This design was run with modified .lib files in place of the original ASAP7 PDK's. Gate delays, capacitances and power were changed (see the excerpt below), so these are not the results of the original ASAP7. The PDK's .lef, .gds and wire RC files are unchanged.

<file path="config.mk">
export PLATFORM = asap7
export DESIGN_NAME = multicast_bp_flat
export DESIGN_NICKNAME = d
export VERILOG_FILES = /design/src/rtl/multicast_bp_if.sv /design/src/rtl/multicast_bp.sv /design/src/flat_wrapper.sv
export SDC_FILE = /design/constraint.sdc
export NUM_CORES = 1
export LEC_CHECK = 0
export BUFFER_PORTS_ARGS = -buffer_cell BUFx2_ASAP7_75t_R
export CORE_MARGIN = 1.5
export CORE_UTILIZATION = 49
export CORNER = TC
export DETAILED_ROUTE_END_ITERATION = 10
export PLACE_DENSITY = 0.87
export SYNTH_ARGS = -nofsm -noshare
export SYNTH_HDL_FRONTEND = slang
export SYNTH_SLANG_ARGS = --single-unit
export TC_NLDM_LIB_FILES = /design/modified/asap7sc7p5t_AO_RVT_TT_nldm_211120.lib /design/modified/asap7sc7p5t_INVBUF_RVT_TT_nldm_220122.lib /design/modified/asap7sc7p5t_OA_RVT_TT_nldm_211120.lib /design/modified/asap7sc7p5t_SIMPLE_RVT_TT_nldm_211120.lib /design/modified/asap7sc7p5t_SEQ_RVT_TT_nldm_220123.lib
</file>
<file path="constraint.sdc">
# times in ps, capacitances in fF
create_clock -name clk -period 350 [get_ports clk]
set_input_delay 35 -clock clk [delete_from_list [all_inputs] [get_ports clk]]
set_output_delay 35 -clock clk [all_outputs]
set_load 0.5 [all_outputs]
</file>
<file path="src/rtl/multicast_bp_if.sv">
// multicast_bp_if: upstream, ROM and per-port output signals of the multicast fork.
// The master modport is the multicast block; the slave modport is its surroundings.
interface multicast_bp_if #(
  parameter int N       = 15486,
  parameter int M       = 80,
  parameter int DATA_W  = 64,
  parameter int IDX_W   = 7,
  parameter int MAX_FAN = 4
);
  localparam int SEQ_W = $clog2(N);
  localparam int CNT_W = $clog2(MAX_FAN + 1);
  localparam int ROM_W = CNT_W + MAX_FAN * IDX_W;

  logic [DATA_W-1:0] s_data;
  logic [SEQ_W-1:0]  s_seq;
  logic              s_valid;
  logic              s_ready;
  logic              rom_en;
  logic [SEQ_W-1:0]  rom_addr;
  logic [ROM_W-1:0]  rom_q;
  logic [DATA_W-1:0] m_data;
  logic [M-1:0]      m_valid;
  logic [M-1:0]      m_ready;

  modport master (
    input  s_data, s_seq, s_valid, rom_q, m_ready,
    output s_ready, rom_en, rom_addr, m_data, m_valid
  );

  modport slave (
    output s_data, s_seq, s_valid, rom_q, m_ready,
    input  s_ready, rom_en, rom_addr, m_data, m_valid
  );
endinterface

</file>
<file path="src/rtl/multicast_bp.sv">
// multicast_bp: ROM-driven multicast fork with independent per-port backpressure.
// Define MULTICAST_STATS_EN to add the stat_pkt / stat_drop / stat_stall counters.
module multicast_bp #(
  parameter int N       = 15486,
  parameter int M       = 80,
  parameter int DATA_W  = 64,
  parameter int IDX_W   = 7,
  parameter int MAX_FAN = 4
) (
  input  logic                 clk,
  input  logic                 rst,
  multicast_bp_if.master       bus
`ifdef MULTICAST_STATS_EN
  ,
  output logic [31:0]          stat_pkt,
  output logic [31:0]          stat_drop,
  output logic [31:0]          stat_stall
`endif
);
  localparam int SEQ_W = $clog2(N);
  localparam int CNT_W = $clog2(MAX_FAN + 1);
  localparam int ROM_W = CNT_W + MAX_FAN * IDX_W;

  function automatic logic [CNT_W-1:0] sat_count(input logic [CNT_W-1:0] raw);
    return (int'(raw) > MAX_FAN) ? CNT_W'(MAX_FAN) : raw;
  endfunction

  // Unused slots, out-of-range indices and duplicates all fall out of the OR into the mask.
  function automatic logic [M-1:0] decode_mask(input logic [ROM_W-1:0] word);
    logic [M-1:0]     mask;
    logic [CNT_W-1:0] cnt;
    logic [IDX_W-1:0] idx;
    mask = '0;
    cnt  = sat_count(word[CNT_W-1:0]);
    for (int k = 0; k < MAX_FAN; k++) begin
      idx = word[CNT_W + k*IDX_W +: IDX_W];
      if (k < int'(cnt)) begin
        for (int j = 0; j < M; j++) begin
          if (int'(idx) == j) mask[j] = 1'b1;
        end
      end
    end
    return mask;
  endfunction

  logic              vld_p0;
  logic [DATA_W-1:0] data_p0;
  logic [M-1:0]      mask_p0;
  logic [M-1:0]      pend_p1;
  logic [DATA_W-1:0] data_p1;
  logic [M-1:0]      hs;
  logic [SEQ_W-1:0]  addr;
  logic              advance;
  logic              accept;

  assign hs      = pend_p1 & bus.m_ready;
  // An idle O stage has no pending bits, so "idle or finishing" reduces to this.
  assign advance = vld_p0 & ~|(pend_p1 & ~hs);
  assign bus.s_ready = ~vld_p0 | advance;
  assign accept  = bus.s_valid & bus.s_ready & ~rst;
  assign addr    = bus.s_seq;
  assign bus.rom_en   = accept;
  assign bus.rom_addr = addr;
  assign mask_p0 = decode_mask(bus.rom_q);
  assign bus.m_valid  = pend_p1;
  assign bus.m_data   = data_p1;

  // ---- stage L (p0): packet waits here while the ROM word is returned ----
  always_ff @(posedge clk) begin
    if (rst) begin
      vld_p0 <= 1'b0;
    end else if (accept) begin
      vld_p0 <= 1'b1;
    end else if (advance) begin
      vld_p0 <= 1'b0;
    end
  end

  always_ff @(posedge clk) begin
    if (accept) data_p0 <= bus.s_data;
  end

  // ---- stage O (p1): per-port pending bits retire as each port handshakes ----
  always_ff @(posedge clk) begin
    if (rst) begin
      pend_p1 <= '0;
      data_p1 <= '0;
    end else if (advance) begin
      pend_p1 <= mask_p0;
      data_p1 <= data_p0;
    end else begin
      pend_p1 <= pend_p1 & ~hs;
    end
  end

`ifdef MULTICAST_STATS_EN
  always_ff @(posedge clk) begin
    if (rst) begin
      stat_pkt   <= '0;
      stat_drop  <= '0;
      stat_stall <= '0;
    end else begin
      if (accept) stat_pkt <= stat_pkt + 32'd1;
      if (advance && mask_p0 == '0) stat_drop <= stat_drop + 32'd1;
      if (bus.s_valid && !bus.s_ready) stat_stall <= stat_stall + 32'd1;
    end
  end
`endif
endmodule

</file>
<file path="src/flat_wrapper.sv">
// flat-port wrapper written by rule: the top's interface ports become plain ports
module multicast_bp_flat 
#(
  parameter int N       = 15486,
  parameter int M       = 80,
  parameter int DATA_W  = 64,
  parameter int IDX_W   = 7,
  parameter int MAX_FAN = 4
)
  (clk, rst, bus_s_data, bus_s_seq, bus_s_valid, bus_rom_q, bus_m_ready, bus_s_ready, bus_rom_en, bus_rom_addr, bus_m_data, bus_m_valid);
  multicast_bp_if #(.N(N), .M(M), .DATA_W(DATA_W), .IDX_W(IDX_W), .MAX_FAN(MAX_FAN)) bus_i ();
  input  logic clk;
  input  logic rst;
  input wire logic [$bits(bus_i.s_data)-1:0] bus_s_data;
  input wire logic [$bits(bus_i.s_seq)-1:0] bus_s_seq;
  input wire logic [$bits(bus_i.s_valid)-1:0] bus_s_valid;
  input wire logic [$bits(bus_i.rom_q)-1:0] bus_rom_q;
  input wire logic [$bits(bus_i.m_ready)-1:0] bus_m_ready;
  output wire logic [$bits(bus_i.s_ready)-1:0] bus_s_ready;
  output wire logic [$bits(bus_i.rom_en)-1:0] bus_rom_en;
  output wire logic [$bits(bus_i.rom_addr)-1:0] bus_rom_addr;
  output wire logic [$bits(bus_i.m_data)-1:0] bus_m_data;
  output wire logic [$bits(bus_i.m_valid)-1:0] bus_m_valid;
  assign bus_i.s_data = bus_s_data;
  assign bus_i.s_seq = bus_s_seq;
  assign bus_i.s_valid = bus_s_valid;
  assign bus_i.rom_q = bus_rom_q;
  assign bus_i.m_ready = bus_m_ready;
  assign bus_s_ready = bus_i.s_ready;
  assign bus_rom_en = bus_i.rom_en;
  assign bus_rom_addr = bus_i.rom_addr;
  assign bus_m_data = bus_i.m_data;
  assign bus_m_valid = bus_i.m_valid;
  multicast_bp #(.N(N), .M(M), .DATA_W(DATA_W), .IDX_W(IDX_W), .MAX_FAN(MAX_FAN)) u_core (.clk(clk), .rst(rst), .bus(bus_i));
endmodule
</file>
<file path="asap7_excerpts/config.mk">
# Some lines of asap7/config.mk
# The design's config.mk overrides what is set with ?=.
export DONT_USE_CELLS          = *x1p*_ASAP7* *xp*_ASAP7*
export DONT_USE_CELLS          += SDF* ICG*
export PLACE_DENSITY ?= 0.60
export MIN_ROUTING_LAYER       ?= M2
export MIN_CLK_ROUTING_LAYER   ?= M4
export MAX_ROUTING_LAYER       ?= M7
</file>
<file path="asap7_excerpts/tech.lef">
# Some lines of asap7/lef/asap7_tech_1x_201209.lef
LAYER M1
  TYPE ROUTING ;
  DIRECTION VERTICAL ;
  PITCH 0.036 ;
  WIDTH 0.018 ;
END M1
LAYER M2
  TYPE ROUTING ;
  DIRECTION HORIZONTAL ;
  WIDTH 0.018 ;
  PITCH 0.045 0.036 ;
END M2
LAYER M3
  TYPE ROUTING ;
  DIRECTION VERTICAL ;
  PITCH 0.036 ;
  WIDTH 0.018 ;
END M3
LAYER M4
  TYPE ROUTING ;
  DIRECTION HORIZONTAL ;
  PITCH 0.048 ;
  WIDTH 0.024 ;
END M4
LAYER M5
  TYPE ROUTING ;
  DIRECTION VERTICAL ;
  PITCH 0.048 ;
  WIDTH 0.024 ;
END M5
LAYER M6
  TYPE ROUTING ;
  DIRECTION HORIZONTAL ;
  PITCH 0.064 ;
  WIDTH 0.032 ;
END M6
LAYER M7
  TYPE ROUTING ;
  DIRECTION VERTICAL ;
  PITCH 0.064 ;
  WIDTH 0.032 ;
  TYPE ROUTING ;
  DIRECTION VERTICAL ;
END M7
# Some lines of asap7/lef/asap7sc7p5t_28_R_1x_220121a.lef
SITE asap7sc7p5t
  CLASS CORE ;
  SIZE 0.054 BY 0.270 ;
END asap7sc7p5t
</file>
<file path="asap7_excerpts/setRC.tcl">
# Some lines of asap7/setRC.tcl
# Resistance in kohm and capacitance in fF, per um of wire. Final timing uses extracted values instead.
set_layer_rc -layer M2 -resistance 4.62311E-02 -capacitance 1.84542E-01
set_layer_rc -layer M3 -resistance 3.63251E-02 -capacitance 1.53955E-01
set_layer_rc -layer M4 -resistance 2.03083E-02 -capacitance 1.89434E-01
set_layer_rc -layer M5 -resistance 1.93005E-02 -capacitance 1.71593E-01
set_layer_rc -layer M6 -resistance 1.18619E-02 -capacitance 1.76146E-01
set_layer_rc -layer M7 -resistance 1.25311E-02 -capacitance 1.47030E-01
set_wire_rc -signal -resistance 3.23151E-02 -capacitance 1.73323E-01
set_wire_rc -clock -resistance 5.13971E-02 -capacitance 1.44549E-01
</file>
<file path="asap7_excerpts/modified/cells.lib">
/* Modified .lib (not the original ASAP7 values) */
/* Excerpt of the modified library that the flow read. It holds, for a selection of cell families,
   the type with the most total area after synthesis of the first run. It also covers part of the
   worst setup path after synthesis of the first run. Delay tables are given for some arcs of that
   path, cut to the rows and columns near its slews and loads. Of an arc's conditions, only those
   that set its delay on the path are kept. Further tables are examples, with their first few index
   points only. Units and nominal conditions, the same in each file, are given once. Everything else
   is left out. */
/* /design/modified/asap7sc7p5t_AO_RVT_TT_nldm_211120.lib (modified) */
library (asap7sc7p5t_AO_RVT_TT_nldm_211120) {
  delay_model : table_lookup;
  capacitive_load_unit (1,ff);
  leakage_power_unit : "1pW";
  time_unit : "1ps";
  voltage_unit : "1V";
  input_threshold_pct_fall : 50;
  input_threshold_pct_rise : 50;
  nom_voltage : 0.7;
  output_threshold_pct_fall : 50;
  output_threshold_pct_rise : 50;
  slew_lower_threshold_pct_fall : 10;
  slew_lower_threshold_pct_rise : 10;
  slew_upper_threshold_pct_fall : 90;
  slew_upper_threshold_pct_rise : 90;
  lu_table_template (delay_template_7x7_x1) {
    variable_1 : input_net_transition;
    variable_2 : total_output_net_capacitance;
  }
  cell (AO222x2_ASAP7_75t_R) {
    area : 0.17496;
    leakage_power () {
      value : 166.13;
    }
    pin (Y) {
      direction : output;
      function : "(A1 * A2) + (B1 * B2) + (C1 * C2)";
    }
    pin (A1) {
      direction : input;
      capacitance : 0.635632;
    }
    pin (A2) {
      direction : input;
      capacitance : 0.597013;
    }
    pin (B1) {
      direction : input;
      capacitance : 0.631502;
    }
    pin (B2) {
      direction : input;
      capacitance : 0.578893;
    }
    pin (C1) {
      direction : input;
      capacitance : 0.683407;
    }
    pin (C2) {
      direction : input;
      capacitance : 0.633113;
    }
  }
  cell (AO32x1_ASAP7_75t_R) {
    area : 0.11664;
    pin (Y) {
      direction : output;
      function : "(A1 * A2 * A3) + (B1 * B2)";
      timing () {
        related_pin : "B1";
        timing_sense : positive_unate;
        timing_type : combinational;
        when : "(A1 * A2 * !A3 * B2)";
        cell_rise (delay_template_7x7_x1) {
          index_1 ("20, 40");
          index_2 ("0.72, 1.44, 2.88");
          values ( \
            "25.5683, 29.2169, 35.4342", \
            "30.7615, 34.4826, 40.7323" \
          );
        }
      }
    }
    pin (A1) {
      direction : input;
      capacitance : 0.582783;
    }
    pin (A2) {
      direction : input;
      capacitance : 0.483572;
    }
    pin (A3) {
      direction : input;
      capacitance : 0.539779;
    }
    pin (B1) {
      direction : input;
      capacitance : 0.513939;
    }
    pin (B2) {
      direction : input;
      capacitance : 0.465314;
    }
  }
}
/* /design/modified/asap7sc7p5t_INVBUF_RVT_TT_nldm_220122.lib (modified) */
library (asap7sc7p5t_INVBUF_RVT_TT_nldm_211120) {
  lu_table_template (delay_template_7x7_x1) {
    variable_1 : input_net_transition;
    variable_2 : total_output_net_capacitance;
  }
  power_lut_template (power_template_7x7_x1) {
    variable_1 : input_transition_time;
    variable_2 : total_output_net_capacitance;
  }
  cell (BUFx2_ASAP7_75t_R) {
    area : 0.0729;
    leakage_power () {
      value : 62.756;
    }
    pin (Y) {
      direction : output;
      function : "A";
    }
    pin (A) {
      direction : input;
      capacitance : 0.694563;
    }
  }
  cell (BUFx3_ASAP7_75t_R) {
    area : 0.08748;
    pin (Y) {
      direction : output;
      function : "A";
      timing () {
        related_pin : "A";
        timing_sense : positive_unate;
        timing_type : combinational;
        cell_rise (delay_template_7x7_x1) {
          index_1 ("5, 10, 20, 40");
          index_2 ("5.76, 11.52");
          values ( \
            "24.1607, 32.8242", \
            "26.094, 34.7673", \
            "29.6571, 38.2373", \
            "35.5625, 44.2508" \
          );
        }
      }
    }
    pin (A) {
      direction : input;
      capacitance : 0.818467;
    }
  }
  cell (BUFx6f_ASAP7_75t_R) {
    area : 0.1458;
    pin (Y) {
      direction : output;
      function : "A";
      timing () {
        related_pin : "A";
        timing_sense : positive_unate;
        timing_type : combinational;
        cell_rise (delay_template_7x7_x1) {
          index_1 ("10, 20, 40");
          index_2 ("2.88, 5.76, 11.52");
          values ( \
            "18.0619, 20.72, 25.4045", \
            "21.6981, 24.3454, 29.0104", \
            "27.1813, 29.9098, 34.626" \
          );
        }
      }
    }
    pin (A) {
      direction : input;
      capacitance : 1.56373;
    }
  }
  cell (INVx1_ASAP7_75t_R) {
    area : 0.04374;
    leakage_power () {
      value : 25.5794;
    }
    pin (Y) {
      direction : output;
      function : "!A";
      timing () {
        related_pin : "A";
        timing_sense : negative_unate;
        timing_type : combinational;
        cell_rise (delay_template_7x7_x1) {
          index_1 ("5, 10, 20");
          index_2 ("0.72, 1.44, 2.88");
          values ( \
            "6.49272, 9.25077, 14.641", \
            "8.1774, 10.9189, 16.2741", \
            "10.8976, 14.3525, 19.8947" \
          );
        }
      }
      internal_power () {
        related_pin : "A";
        rise_power (power_template_7x7_x1) {
          index_1 ("5, 10");
          index_2 ("0.72, 1.44, 2.88");
          values ( \
            "0.124008, 0.127252, 0.129444", \
            "0.118562, 0.121623, 0.12256" \
          );
        }
      }
    }
    pin (A) {
      direction : input;
      capacitance : 0.700519;
    }
  }
}
/* /design/modified/asap7sc7p5t_OA_RVT_TT_nldm_211120.lib (modified) */
library (asap7sc7p5t_OA_RVT_TT_nldm_211120) {
  lu_table_template (delay_template_7x7_x1) {
    variable_1 : input_net_transition;
    variable_2 : total_output_net_capacitance;
  }
  cell (OA211x2_ASAP7_75t_R) {
    area : 0.11664;
    leakage_power () {
      value : 137.848;
    }
    pin (Y) {
      direction : output;
      function : "(A1 * B * C) + (A2 * B * C)";
    }
    pin (A1) {
      direction : input;
      capacitance : 0.619877;
    }
    pin (A2) {
      direction : input;
      capacitance : 0.656473;
    }
    pin (B) {
      direction : input;
      capacitance : 0.500141;
    }
    pin (C) {
      direction : input;
      capacitance : 0.513657;
    }
  }
  cell (OA22x2_ASAP7_75t_R) {
    area : 0.1458;
    pin (Y) {
      direction : output;
      function : "(A1 * B1) + (A1 * B2) + (A2 * B1) + (A2 * B2)";
      timing () {
        related_pin : "A1";
        timing_sense : positive_unate;
        timing_type : combinational;
        when : "(!A2 * B1 * !B2)";
        cell_rise (delay_template_7x7_x1) {
          index_1 ("40, 80");
          index_2 ("1.44, 2.88");
          values ( \
            "37.9444, 42.2735", \
            "47.3567, 51.7417" \
          );
        }
      }
    }
    pin (A1) {
      direction : input;
      capacitance : 0.694988;
    }
    pin (A2) {
      direction : input;
      capacitance : 0.744046;
    }
    pin (B1) {
      direction : input;
      capacitance : 0.635193;
    }
    pin (B2) {
      direction : input;
      capacitance : 0.704417;
    }
  }
}
/* /design/modified/asap7sc7p5t_SIMPLE_RVT_TT_nldm_211120.lib (modified) */
library (asap7sc7p5t_SIMPLE_RVT_TT_nldm_211120) {
  lu_table_template (delay_template_7x7_x1) {
    variable_1 : input_net_transition;
    variable_2 : total_output_net_capacitance;
  }
  power_lut_template (power_template_7x7_x1) {
    variable_1 : input_transition_time;
    variable_2 : total_output_net_capacitance;
  }
  cell (AND3x1_ASAP7_75t_R) {
    area : 0.08748;
    leakage_power () {
      value : 49.3724;
    }
    pin (Y) {
      direction : output;
      function : "(A * B * C)";
    }
    pin (A) {
      direction : input;
      capacitance : 0.636935;
    }
    pin (B) {
      direction : input;
      capacitance : 0.597256;
    }
    pin (C) {
      direction : input;
      capacitance : 0.596473;
    }
  }
  cell (AND4x1_ASAP7_75t_R) {
    area : 0.10206;
    pin (Y) {
      direction : output;
      function : "(A * B * C * D)";
      timing () {
        related_pin : "C";
        timing_sense : positive_unate;
        timing_type : combinational;
        cell_rise (delay_template_7x7_x1) {
          index_1 ("5, 10, 20");
          index_2 ("0.72, 1.44, 2.88");
          values ( \
            "33.1999, 37.9442, 45.8989", \
            "34.3699, 39.0998, 47.0585", \
            "36.4491, 41.1762, 49.127" \
          );
        }
      }
    }
    pin (A) {
      direction : input;
      capacitance : 0.64219;
    }
    pin (B) {
      direction : input;
      capacitance : 0.596723;
    }
    pin (C) {
      direction : input;
      capacitance : 0.593248;
    }
    pin (D) {
      direction : input;
      capacitance : 0.613201;
    }
  }
  cell (AND5x1_ASAP7_75t_R) {
    area : 0.11664;
    pin (Y) {
      direction : output;
      function : "(A * B * C * D * E)";
      timing () {
        related_pin : "E";
        timing_sense : positive_unate;
        timing_type : combinational;
        cell_rise (delay_template_7x7_x1) {
          index_1 ("10, 20");
          index_2 ("5.76, 11.52");
          values ( \
            "70.2433, 97.0819", \
            "72.0576, 98.8874" \
          );
        }
      }
    }
    pin (A) {
      direction : input;
      capacitance : 0.55669;
    }
    pin (B) {
      direction : input;
      capacitance : 0.505075;
    }
    pin (C) {
      direction : input;
      capacitance : 0.504073;
    }
    pin (D) {
      direction : input;
      capacitance : 0.505627;
    }
    pin (E) {
      direction : input;
      capacitance : 0.545426;
    }
  }
  cell (NAND2x1_ASAP7_75t_R) {
    area : 0.08748;
    leakage_power () {
      value : 45.6178;
    }
    pin (Y) {
      direction : output;
      function : "(!A) + (!B)";
      timing () {
        related_pin : "A";
        timing_sense : negative_unate;
        timing_type : combinational;
        cell_rise (delay_template_7x7_x1) {
          index_1 ("5, 10, 20");
          index_2 ("0.72, 1.44");
          values ( \
            "8.40545, 10.8065", \
            "9.79493, 12.2747", \
            "12.7581, 15.1911" \
          );
        }
      }
    }
    pin (A) {
      direction : input;
      capacitance : 1.21793;
    }
    pin (B) {
      direction : input;
      capacitance : 1.21811;
    }
  }
  cell (NOR2x1_ASAP7_75t_R) {
    area : 0.08748;
    leakage_power () {
      value : 72.2153;
    }
    pin (Y) {
      direction : output;
      function : "(!A * !B)";
      timing () {
        related_pin : "A";
        timing_sense : negative_unate;
        timing_type : combinational;
        cell_rise (delay_template_7x7_x1) {
          index_1 ("5, 10, 20");
          index_2 ("0.72, 1.44, 2.88");
          values ( \
            "8.73638, 11.3774, 16.5801", \
            "10.1517, 12.8136, 18.0434", \
            "12.3989, 15.3609, 20.6188" \
          );
        }
      }
    }
    pin (A) {
      direction : input;
      capacitance : 1.07146;
    }
    pin (B) {
      direction : input;
      capacitance : 1.08838;
    }
  }
  cell (OR3x1_ASAP7_75t_R) {
    area : 0.08748;
    leakage_power () {
      value : 68.1627;
    }
    pin (Y) {
      direction : output;
      function : "(A) + (B) + (C)";
      timing () {
        related_pin : "A";
        timing_sense : positive_unate;
        timing_type : combinational;
        cell_rise (delay_template_7x7_x1) {
          index_1 ("5, 10, 20");
          index_2 ("0.72, 1.44");
          values ( \
            "9.18024, 11.2918", \
            "10.3365, 12.4441", \
            "12.3202, 14.4329" \
          );
        }
      }
      internal_power () {
        related_pin : "C";
        rise_power (power_template_7x7_x1) {
          index_1 ("5, 10");
          index_2 ("0.72, 1.44");
          values ( \
            "0.147796, 0.153979", \
            "0.142346, 0.148415" \
          );
        }
      }
    }
    pin (A) {
      direction : input;
      capacitance : 0.66249;
    }
    pin (B) {
      direction : input;
      capacitance : 0.619429;
    }
    pin (C) {
      direction : input;
      capacitance : 0.61975;
    }
  }
}
/* /design/modified/asap7sc7p5t_SEQ_RVT_TT_nldm_220123.lib (modified) */
library (asap7sc7p5t_SEQ_RVT_TT_nldm_220123) {
  lu_table_template (delay_template_7x7) {
    variable_1 : input_net_transition;
    variable_2 : total_output_net_capacitance;
  }
  power_lut_template (passive_power_template_7x1) {
    variable_1 : input_transition_time;
  }
  cell (DFFHQNx1_ASAP7_75t_R) {
    area : 0.2916;
    leakage_power () {
      value : 105.679;
    }
    pin (QN) {
      direction : output;
      function : "IQN";
      timing () {
        related_pin : "CLK";
        timing_sense : non_unate;
        timing_type : rising_edge;
        cell_rise (delay_template_7x7) {
          index_1 ("5, 10");
          index_2 ("0.72, 1.44, 2.88, 5.76");
          values ( \
            "54.3873, 60.0399, 69.2461, 84.6829", \
            "56.3891, 62.0481, 71.2562, 86.691" \
          );
        }
      }
    }
    pin (CLK) {
      direction : input;
      capacitance : 0.474736;
      internal_power () {
        when : "(!D * !QN)";
        fall_power (passive_power_template_7x1) {
          index_1 ("5, 10");
          values ( \
            "0.832064, 0.827087" \
          );
        }
      }
    }
    pin (D) {
      direction : input;
      capacitance : 0.558822;
    }
    ff (IQN,IQNN) {
      clocked_on : "CLK";
      next_state : "!D";
    }
  }
}
</file>
# results with the modified .lib
# Use of the excerpt's cells after synthesis of the first run
# cell n total_area_um2
set synth_cells_by_type {}
lappend synth_cells_by_type {DFFHQNx1 209 60.944}
lappend synth_cells_by_type {INVx1 297 12.991}
lappend synth_cells_by_type {OR3x1 140 12.247}
lappend synth_cells_by_type {AO222x2 61 10.673}
lappend synth_cells_by_type {AO32x1 76 8.865}
lappend synth_cells_by_type {BUFx2 115 8.384}
lappend synth_cells_by_type {OA211x2 65 7.582}
lappend synth_cells_by_type {NAND2x1 73 6.386}
lappend synth_cells_by_type {AND3x1 70 6.124}
lappend synth_cells_by_type {OA22x2 24 3.499}
lappend synth_cells_by_type {AND4x1 33 3.368}
lappend synth_cells_by_type {AND5x1 14 1.633}
lappend synth_cells_by_type {NOR2x1 16 1.400}
lappend synth_cells_by_type {BUFx6f 7 1.021}
lappend synth_cells_by_type {BUFx3 7 0.612}
lappend synth_cells_by_type {{other types (13)} 273 27.848}
lappend synth_cells_by_type {total 1480 173.575}

# Slew, load and delay along the worst setup path after synthesis of the first run
# No wires, ideal clock.
dict set report synth_path_start {
  path_type {register to register}
  launch_clock_arrival_ps 0.0
}
# cell pins edge_in_out in_slew_ps output_load_fF cell_delay_ps
set synth_path_arcs {}
lappend synth_path_arcs {DFFHQNx1 {CLK -> QN} {rise -> rise} 0.0 2.73 66.3}
lappend synth_path_arcs {OA22x2 {A1 -> Y} {rise -> rise} 41.6 0.55 35.6}
lappend synth_path_arcs {AND5x1 {E -> Y} {rise -> rise} 10.6 0.59 46.3}
lappend synth_path_arcs {AND4x1 {C -> Y} {rise -> rise} 17.9 0.59 35.2}
lappend synth_path_arcs {AND4x1 {C -> Y} {rise -> rise} 15.5 1.56 40.9}
lappend synth_path_arcs {BUFx6f {A -> Y} {rise -> rise} 25.0 8.33 27.8}
lappend synth_path_arcs {BUFx3 {A -> Y} {rise -> rise} 18.5 6.95 30.9}
lappend synth_path_arcs {BUFx2 {A -> Y} {rise -> rise} 26.9 5.14 35.4}
lappend synth_path_arcs {AO32x1 {B1 -> Y} {rise -> rise} 29.2 0.56 27.1}
dict set report synth_path_end {
  arrival_ps 345.4
  t_required_ps 326.4
  path_slack_ps -19.0
}

# results with the modified .lib
==> metrics.txt, run 1 <==
nets@finish about 2400; Crit Path Class reg -> out; CTS Buf Count 22; clock network power share roughly a quarter; share of power burned in registers approximately half; height of the chip ~22 um; pre-CTS WS -61.44 ps; CP max stage cell DFFHQNx1; clock-pin slew on the worst setup and hold paths between 20 and 25 ps; Worst VDD drop roughly 0.0036 V; Sw Pwr slightly below 0.0006 W; Post-DP HPWL about 4200 um; Sum Neg Setup Slack -10642 ps; n_diodes 0; drt via density 8.081; placed cells 1909; final max-slew violation count 0; worst setup margin -140.1 ps; critical path, cell by cell OA22x2 > AND5x1 > AND4x1 > AND4x2 > BUFx6f > OAI21x1 > BUFx6f > INVx3 > BUFx3; cell row count roughly 70; fin crit share 140.0%; Slew Limit Headroom a little over a quarter; aggregate global routing overflow 0; CP peak stage delay approximately 70 ps; Skew-Pair Late Insertion Delay ~120 ps; Worst Tran Pin Value approximately 230 ps; Post-Syn Nets roughly 1700; WL final slightly above 7000 um; final hold viol count 0; status finished, violations left; DRC 0; WP data required between 300 and 400 ps; vias in the first global route approximately 17000; switching share of total power between 20% and 30%; power density over the cells about 9600 nW/um^2; Starting Density just under 50%; min Tclk post-route 490.1 ps; max_cap viols 0; Max Fanout on Critical Path 2; Finished Core Util between 60% and 70%; PortBufs 323; fin cells ~2400; drt pass-1 iters 4; DR iter-0 viols roughly 660; Clock Sinks ~210; HP Class in -> reg; Yosys reg bits 209; sequential-to-total area share from yosys stat roughly a third; Routability Congestion ~0.65; Yosys Warn Count 1; Power Total between 0.002 and 0.0025 W; Total GRT Usage 16.28%; routed vias 19100; first-pass GRT wire length 9928 um; Worst setup EP type output port; RSZ-0062 raised after global routing yes; H-tree levels 1; Core ar. 350.1 um^2; internal power roughly 0.0018 W; Synth Instances between 1000 and 1500; I/O pin total roughly 350; Setup-failing EPs final between 200 and 250; Mapped Avg Cell Area 0.1173 um^2; failing checks negative setup slack; die area around 480 um^2; Leak around 140 nW; crit path DAT between 400 and 500 ps; clock skew 9.329 ps; Comb pwr share about a quarter; DIE WIDTH between 20 and 25 um; CTS tree built; most used cell, CP BUFx6f; Netlist cell types 28; Layout area overhead 40.51%; layout cell share with drive strength beyond 1 between 50% and 60%; Startpoint Class flop; clock buffer depth 3; Antenna Nets Post-Route 0; Avg WL per Cell 2.984 um; area of the mapped netlist between 150 and 200 um^2; root buffer cell BUFx4; upper clock frequency limit about 2000 MHz; largest net degree at the start of global routing about 130
through the flow:
stage               instance area [um^2]  hold slack, ps
floorplan                          173.9           38.36
global placement                   200.9           53.81
detailed placement                 200.9           54.38
CTS                                240.5          0.2759
global route                       243.9          0.4398
finish                             243.9           3.239
layout make-up:
class,instances,area (um^2)
multi-input combinational,845,90.70
inverter,297,13.05
clock buffer,36,5.059
clock inverter,4,0.3062
tap,138,4.024
fill,1418,106.2
timing repair buffer,834,69.79
sequential,209,60.96
cells in the final DEF (no fill, tap or decap), types with 12 or more instances in the layout:
master / netlist / layout
BUFx6f: 7 / 22
OAI21x1: 12 / 12
OA211x2: 65 / 65
NAND2x1: 73 / 72
AO222x2: 61 / 61
OR2x2: 23 / 23
AOI21x1: 12 / 12
BUFx12f: 0 / 30
BUFx8: 0 / 20
AND2x2: 62 / 62
OR3x1: 140 / 140
BUFx2: 115 / 699
AO21x1: 78 / 78
DFFHQNx1: 209 / 208
AO221x1: 19 / 19
NOR2x1: 16 / 16
AND4x1: 33 / 32
AND3x1: 70 / 69
INVx1: 297 / 295
OAI22x1: 15 / 15
BUFx3: 7 / 86
OA21x2: 39 / 39
AO32x1: 76 / 76
OA22x2: 24 / 24
synthesized netlist by cell type:
library cell / instances / share of area (%)
AND2x2: 62 / 3.1
AND3x1: 70 / 3.5
AND4x1: 33 / 1.9
AND5x1: 14 / 0.94
AO21x1: 78 / 3.9
AO221x1: 19 / 1.6
AO222x2: 61 / 6.1
AO22x1: 2 / 0.15
AO32x1: 76 / 5.1
AOI21x1: 12 / 0.81
BUFx2: 115 / 4.8
BUFx3: 7 / 0.35
BUFx6f: 7 / 0.59
DFFHQNx1: 209 / 35
INVx1: 297 / 7.5
NAND2x1: 73 / 3.7
NAND3x1: 4 / 0.37
NOR2x1: 16 / 0.81
OA211x2: 65 / 4.4
OA21x2: 39 / 2.3
OA222x2: 3 / 0.30
OA22x2: 24 / 2.0
OAI21x1: 12 / 0.81
OAI22x1: 15 / 1.3
OR2x2: 23 / 1.2
OR3x1: 140 / 7.1
OR4x1: 3 / 0.18
OR5x1: 1 / 0.067
state kept, by name, summed over array words and instances (netlist names):
name,count
u_core.bus.m_valid,80
u_core.bus.m_data,64
u_core.data_p0,64
u_core.vld_p0,1
power groups by stage:
stage | registers, W | clock network [W] | logic, W
2_1_floorplan | 0.00123 | 0 | 0.000288
3_3_place_gp | 0.00124 | 0 | 0.000382
3_5_place_dp | 0.00124 | 0 | 0.000386
4_1_cts | 0.00120 | 0.000568 | 0.000514
5_1_grt | 0.00120 | 0.000598 | 0.000574
6_report | 0.00120 | 0.000583 | 0.000562
what timing repair did:
item	4_1_cts	5_1_grt
pin swaps	52	31
cloned	14	7
gates resized for setup	86	34
hold buffers	366	7
setup buffers	14	8
endpoints found under the setup margin	194	202
hold endpoints to repair	153	7
final timing paths:
path | from | depth (start not counted) | slack [ps] | to
worst max-delay path | u_core.bus.m_valid[66] | 9 | -140 | bus_rom_en
worst min-delay path | bus_m_ready[72] | 6 | 3 | u_core.bus.m_valid[72]
worst max register to register | u_core.bus.m_valid[66] | 11 | -84 | u_core.data_p0[33]
worst min register to register | u_core.data_p0[57] | 2 | 56 | u_core.bus.m_data[57]
cell families after synthesis:
logic type	after synthesis	share of synthesized area, %
flops	209	35.11
compound gates	406	28.79
simple gates	439	22.85
buf+inv	426	13.25
critical path, delay by kind of cell, from the launching register on:
kind / cells / cell delay (ps)
buffers and inverters: 4 / 79
AND/OR/NAND/NOR: 3 / 138
AO/OA/AOI/OAI: 2 / 49
flip-flops: 1 / 72
metal layers:
metal	routed length (um)	share of wire [%]	global-route usage [%]	up-vias
M3	3431	49	34.06	2419
M5	554	7.9	7.257	26
M1	-	-	-	6711
M2	1878	27	31.89	9474
M6	13	0.18	0.1677	0
M7	0	0	0	-
M4	1174	17	6.039	466
(Power assumes the default switching activity.)
==> run 2: changes to the inputs <==
- PLACE_DENSITY: 0.87 -> 0.81
- clock period: 350 -> 420 ps (I/O delays scaled with it)
# results with the modified .lib
==> metrics.txt, run 2 (same netlist as run 1, synthesis figures left out) <==
Worst Tran Pin Value between 200 and 300 ps; GRT M2 Usage 29.91%; aggregate global routing overflow 0; M4 Routed Length 956 um; Avg WL per Cell about 2.7 um; Stages on worst setup path 7; beginning of the critical path u_core.bus.m_valid[6]; status finished, violations left; min Tclk post-route between 400 and 500 ps; PortBufs approximately 320; Setup-failing EPs final 1; vias in the first global route around 16000; HP Class in -> reg; max_cap viols 0; DIE WIDTH 21.82 um; DRC 0; placed cells between 1500 and 2000; Routability Congestion approximately 0.65; routing usage on M4 4.412%; cell row count ~70; power density over the cells 8147 nW/um^2; failing checks negative hold slack, negative setup slack; clock-pin slew on the worst setup and hold paths approximately 21 ps; Layout area overhead 30.48%; Worst VDD drop 0.003256 V; H-tree levels 1; Skew-Pair Late Insertion Delay around 120 ps; critical path, cell by cell OA22x2 > AND5x2 > AND3x1 > AND4x2 > OAI21x1 > INVx2 > BUFx3; upper clock frequency limit 2182 MHz; final max-slew violation count 0; RR Startpoint u_core.bus.m_valid[6]; n_diodes 0; CTS Buf Count 21; final hold viol count 1; worst setup margin -38.27 ps; Critical R2R Capture u_core.data_p0[47]; Max Fanout on Critical Path 2; drt via density 7.999; largest net degree at the start of global routing between 100 and 150; Slew Limit Headroom about 15%; Post-DP HPWL 4039 um; CP Capture Point bus_rom_en; R2R Setup Slk roughly 2.8 ps; WL final just over 6000 um; Top delay family on crit path simple AND/OR/NAND/NOR gates; fillers between 1500 and 2000; Total GRT Usage 14.08%; root buffer cell BUFx4; CTS tree built; routed length on M2 1789 um; CP peak stage delay 73 ps; die area between 400 and 500 um^2; CP max stage cell DFFHQNx1; Crit Path Class reg -> out; fin crit share 109.1%; GR peak layer M2; commonest non-fill, non-tap cell in the layout BUFx2; Startpoint Class flop; RSZ-0062 raised after global routing yes; Leak about 130 nW; drt pass-1 iters 4; DP Area between 150 and 200 um^2; first-pass GRT wire length roughly 8700 um; clock skew about 14 ps; layout cell share with drive strength beyond 1 between 40% and 50%; height of the chip between 20 and 25 um; Clock Sinks around 210; fin cells between 2000 and 2500; clock buffer depth 3; routed vias ~18000; Core ar. between 300 and 400 um^2; Worst setup EP type output port; Antenna Nets Post-Route 0; crit path DAT between 400 and 500 ps; M3 usage 28.55%; M3 WL between 2000 and 3000 um; Finished Core Util 64.69%; I/O pin total 352; design area between 200 and 250 um^2; WHS -2.547 ps; most frequent cells in the layout 641 x BUFx2, 295 x INVx1, 208 x DFFHQNx1, 140 x OR3x1, 78 x AO21x1; max FFs per register 80; Starting Density between 40 and 50%; DR iter-0 viols 628; worst path buffer plus inverter count 2; WP data required roughly 380 ps; nets@finish approximately 2300; r2r worst-path depth 9
==> run 2: how the worst min path moves through the flow <==
stage                            start                     to  slack [ps]  depth (start not counted)
floorplan                  bus_s_valid          u_core.vld_p0          45                          2
global placement    u_core.data_p0[41]  u_core.bus.m_data[41]          61                          2
detailed placement  u_core.data_p0[45]  u_core.bus.m_data[45]          61                          2
CTS                     bus_s_data[19]     u_core.data_p0[19]        0.02                          4
global route             bus_s_data[7]      u_core.data_p0[7]        -0.5                          4
finish                             rst  u_core.bus.m_data[29]          -3                          4
==> run 2: worst reg2reg max path: cells and delay by family (launching register included) <==
family / cells / stage delay [ps]
AND/OR/NAND/NOR: 3 / 130
buffers and inverters: 3 / 92
AO/OA/AOI/OAI: 3 / 99
flip-flops: 1 / 73
==> run 2: power breakdown <==
| part | leakage, nW | switching, W | internal [W] |
|---|---|---|---|
| registers | 21.5 | 0.0000317 | 0.000966 |
| clock network | 3.04 | 0.000222 | 0.000234 |
| logic | 103 | 0.000190 | 0.000201 |
| total | 128 | 0.000444 | 0.00140 |
==> run 2: layer usage <==
metal | part of all wire (%) | up-vias
M7 | 0.099 | -
M6 | 0.18 | 2
M3 | 47 | 1991
M2 | 30 | 8899
M4 | 16 | 380
M5 | 7.1 | 18
M1 | - | 6412
==> run 2: what timing repair did <==
action	4_1_cts	5_1_grt
gates cloned	0	6
setup buffers	2	7
endpoints found under the hold margin	145	10
pin swaps	5	9
hold buffers	309	10
resized for setup	6	20
setup endpoints to repair	1	91
==> run 2: metrics by stage <==
| step | TNS [ps] | setup slack (ps) | total power, W |
|---|---|---|---|
| 2_1_floorplan | 0 | 50.96 | 0.001265 |
| 3_3_place_gp | 0 | 24.00 | 0.001340 |
| 3_5_place_dp | 0 | 19.71 | 0.001343 |
| 4_1_cts | -58.50 | -58.50 | 0.001815 |
| 5_1_grt | -67.67 | -51.91 | 0.001876 |
| 6_report | -38.27 | -38.27 | 0.001845 |
==> run 2: final cells by class <==
type / count / area, um^2 / area share (%)
Clock inverter: 7 / 0.5103 / 0.2253
Tap cell: 138 / 4.024 / 1.777
Multi-Input combinational cell: 845 / 90.70 / 40.05
Inverter: 297 / 13.03 / 5.755
Timing Repair Buffer: 686 / 52.72 / 23.28
Clock buffer: 31 / 4.534 / 2.002
Sequential cell: 209 / 60.96 / 26.92
==> run 3: changes to the inputs <==
- CORE_MARGIN: 1.5 -> unset
- GPL_TIMING_DRIVEN: unset -> 0
# results with the modified .lib
==> metrics.txt, run 3 (same netlist as run 1, synthesis figures left out) <==
WL final roughly 6000 um; most frequent cells in the layout 748 x BUFx2, 296 x INVx1, 209 x DFFHQNx1, 140 x OR3x1, 78 x AO21x1; Routability Congestion ~0.75; max FFs per register 80; DP Area 201.9 um^2; H-tree levels 1; vias in the first global route approximately 17000; DIE WIDTH 20.82 um; largest net degree at the start of global routing 15; clock buffer depth 3; Hold EP u_core.bus.m_valid[14]; clock-pin slew on the worst setup and hold paths 21 ps; Worst VDD drop roughly 0.0031 V; HP Class in -> reg; status finished, violations left; max_cap viols 0; hold path start bus_m_ready[14]; n_diodes 0; drt pass-1 iters 4; internal power 0.001393 W; Layout area overhead 33.13%; Clock Sinks ~210; root buffer cell BUFx4; first-pass GRT wire length 8911 um; layout cell share with drive strength beyond 1 ~51%; die area 433.5 um^2; Critical R2R Capture u_core.bus.m_valid[36]; Comb pwr share about 22%; PortBufs roughly 330; Total GRT Usage 16.34%; upper clock frequency limit approximately 2200 MHz; I/O pin total 352; worst setup margin -38.48 ps; aggregate global routing overflow 0; CTS Buf Count 20; power density over the cells approximately 7900 nW/um^2; placed cells around 2000; final hold viol count 0; WHS between 2 and 2.5 ps; Max Fanout on Critical Path 3; clock skew about 9.0 ps; Power Total 0.001828 W; failing checks negative setup slack; r2r worst-path depth 8; Worst Hold Depth 5; commonest non-fill, non-tap cell in the layout BUFx2; Post-DP HPWL around 4500 um; crit path DAT ~420 ps; switching share of total power 23.79%; RR Startpoint u_core.bus.m_valid[18]; clock network power share between 20% and 30%; Crit Path Class reg -> out; DR iter-0 viols about 600; share of power burned in registers 54.6%; routed vias around 18000; Worst Tran Pin Value just under 100 ps; nets@finish 2348; Slew Limit Headroom roughly 70%; Avg WL per Cell ~2.7 um; Antenna Nets Post-Route 0; pre-CTS WS -8.125 ps; final max-slew violation count 0; CTS tree built; drt via density 7.984; Startpoint Class flop; min Tclk post-route ~460 ps; Leak roughly 130 nW; Core ar. about 350 um^2; DRC 0; height of the chip roughly 21 um; cell row count approximately 70; WP data required about 380 ps; Sw Pwr between 0.0004 and 0.0005 W; Setup-failing EPs final 1; Skew-Pair Late Insertion Delay ~110 ps; fin cells about 2300; Worst setup EP type output port; R2R Setup Slk between 1 and 1.5 ps; Starting Density between 40% and 50%; design area 231.1 um^2; RSZ-0062 raised after global routing yes; fin crit share 109.2%
## run 3: area by class of cell
type	count	area (um^2)
repair buffers	657	48.17
plain buffers	126	10.02
fillers	1630	119.0
well taps	138	4.024
flip-flops and latches	209	60.94
inverters	297	13.01
clock buffers	30	4.374
multi-input cells	845	90.28
clock inverters	4	0.2624
## run 3: per-stage QoR
step	utilization (%)	TNS [ps]
5_1_grt	66.00	-50.14
2_1_floorplan	-	0
3_5_place_dp	57.66	-124.3
6_report	66.00	-38.48
3_3_place_gp	57.66	-83.34
4_1_cts	65.90	-73.14
## run 3: worst max-delay path, cell delays in order (launching register included)
cell and delay [ps]:
DFFHQNx1 74, OA22x2 36, AND5x1 42, AND4x1 43, AND4x1 49, OAI21x1 30, INVx2 12, BUFx3 19
## run 3: power by group through the flow
| stage | Clock, W | Sequential (W) | Combinational, W |
|---|---|---|---|
| after detailed placement | 0 | 0.00103 | 0.000334 |
| after global placement | 0 | 0.00103 | 0.000332 |
| after CTS | 0.000427 | 0.000998 | 0.000393 |
| after global routing | 0.000444 | 0.00100 | 0.000411 |
| after floorplan | 0 | 0.00103 | 0.000237 |
| final | 0.000430 | 0.000998 | 0.000399 |
## run 3: what timing repair did
action | CTS | global route
hold buffers | 304 | 1
setup buffers | 14 | 4
hold endpoints to repair | 145 | 1
pin swaps | 9 | 7
gates resized for setup | 21 | 1
cloned | 1 | 0
setup endpoints to repair | 32 | 123
## run 3: metal layers
layer | wire length, um | vias to the layer above | track usage, % | share of wire (%)
M1 | - | 6601 | - | -
M7 | 7 | - | 0.1826 | 0.11
M2 | 1725 | 9204 | 32.19 | 28
M4 | 997 | 552 | 5.549 | 16
M6 | 13 | 4 | 0.08730 | 0.21
M3 | 2891 | 2033 | 34.01 | 47
M5 | 549 | 18 | 7.789 | 8.9
## run 3: how the worst max path moves through the flow
stage          slack, ps                      to                   start  cells after the start
2_1_floorplan         51  u_core.bus.m_valid[10]  u_core.bus.m_valid[18]                      8
6_report             -38              bus_rom_en  u_core.bus.m_valid[18]                      7
5_1_grt              -49              bus_rom_en  u_core.bus.m_valid[25]                      7
4_1_cts              -66              bus_rom_en  u_core.bus.m_valid[33]                      9
3_5_place_dp          -8  u_core.bus.m_valid[49]  u_core.bus.m_valid[33]                      8
3_3_place_gp          -6  u_core.bus.m_valid[40]  u_core.bus.m_valid[25]                      8
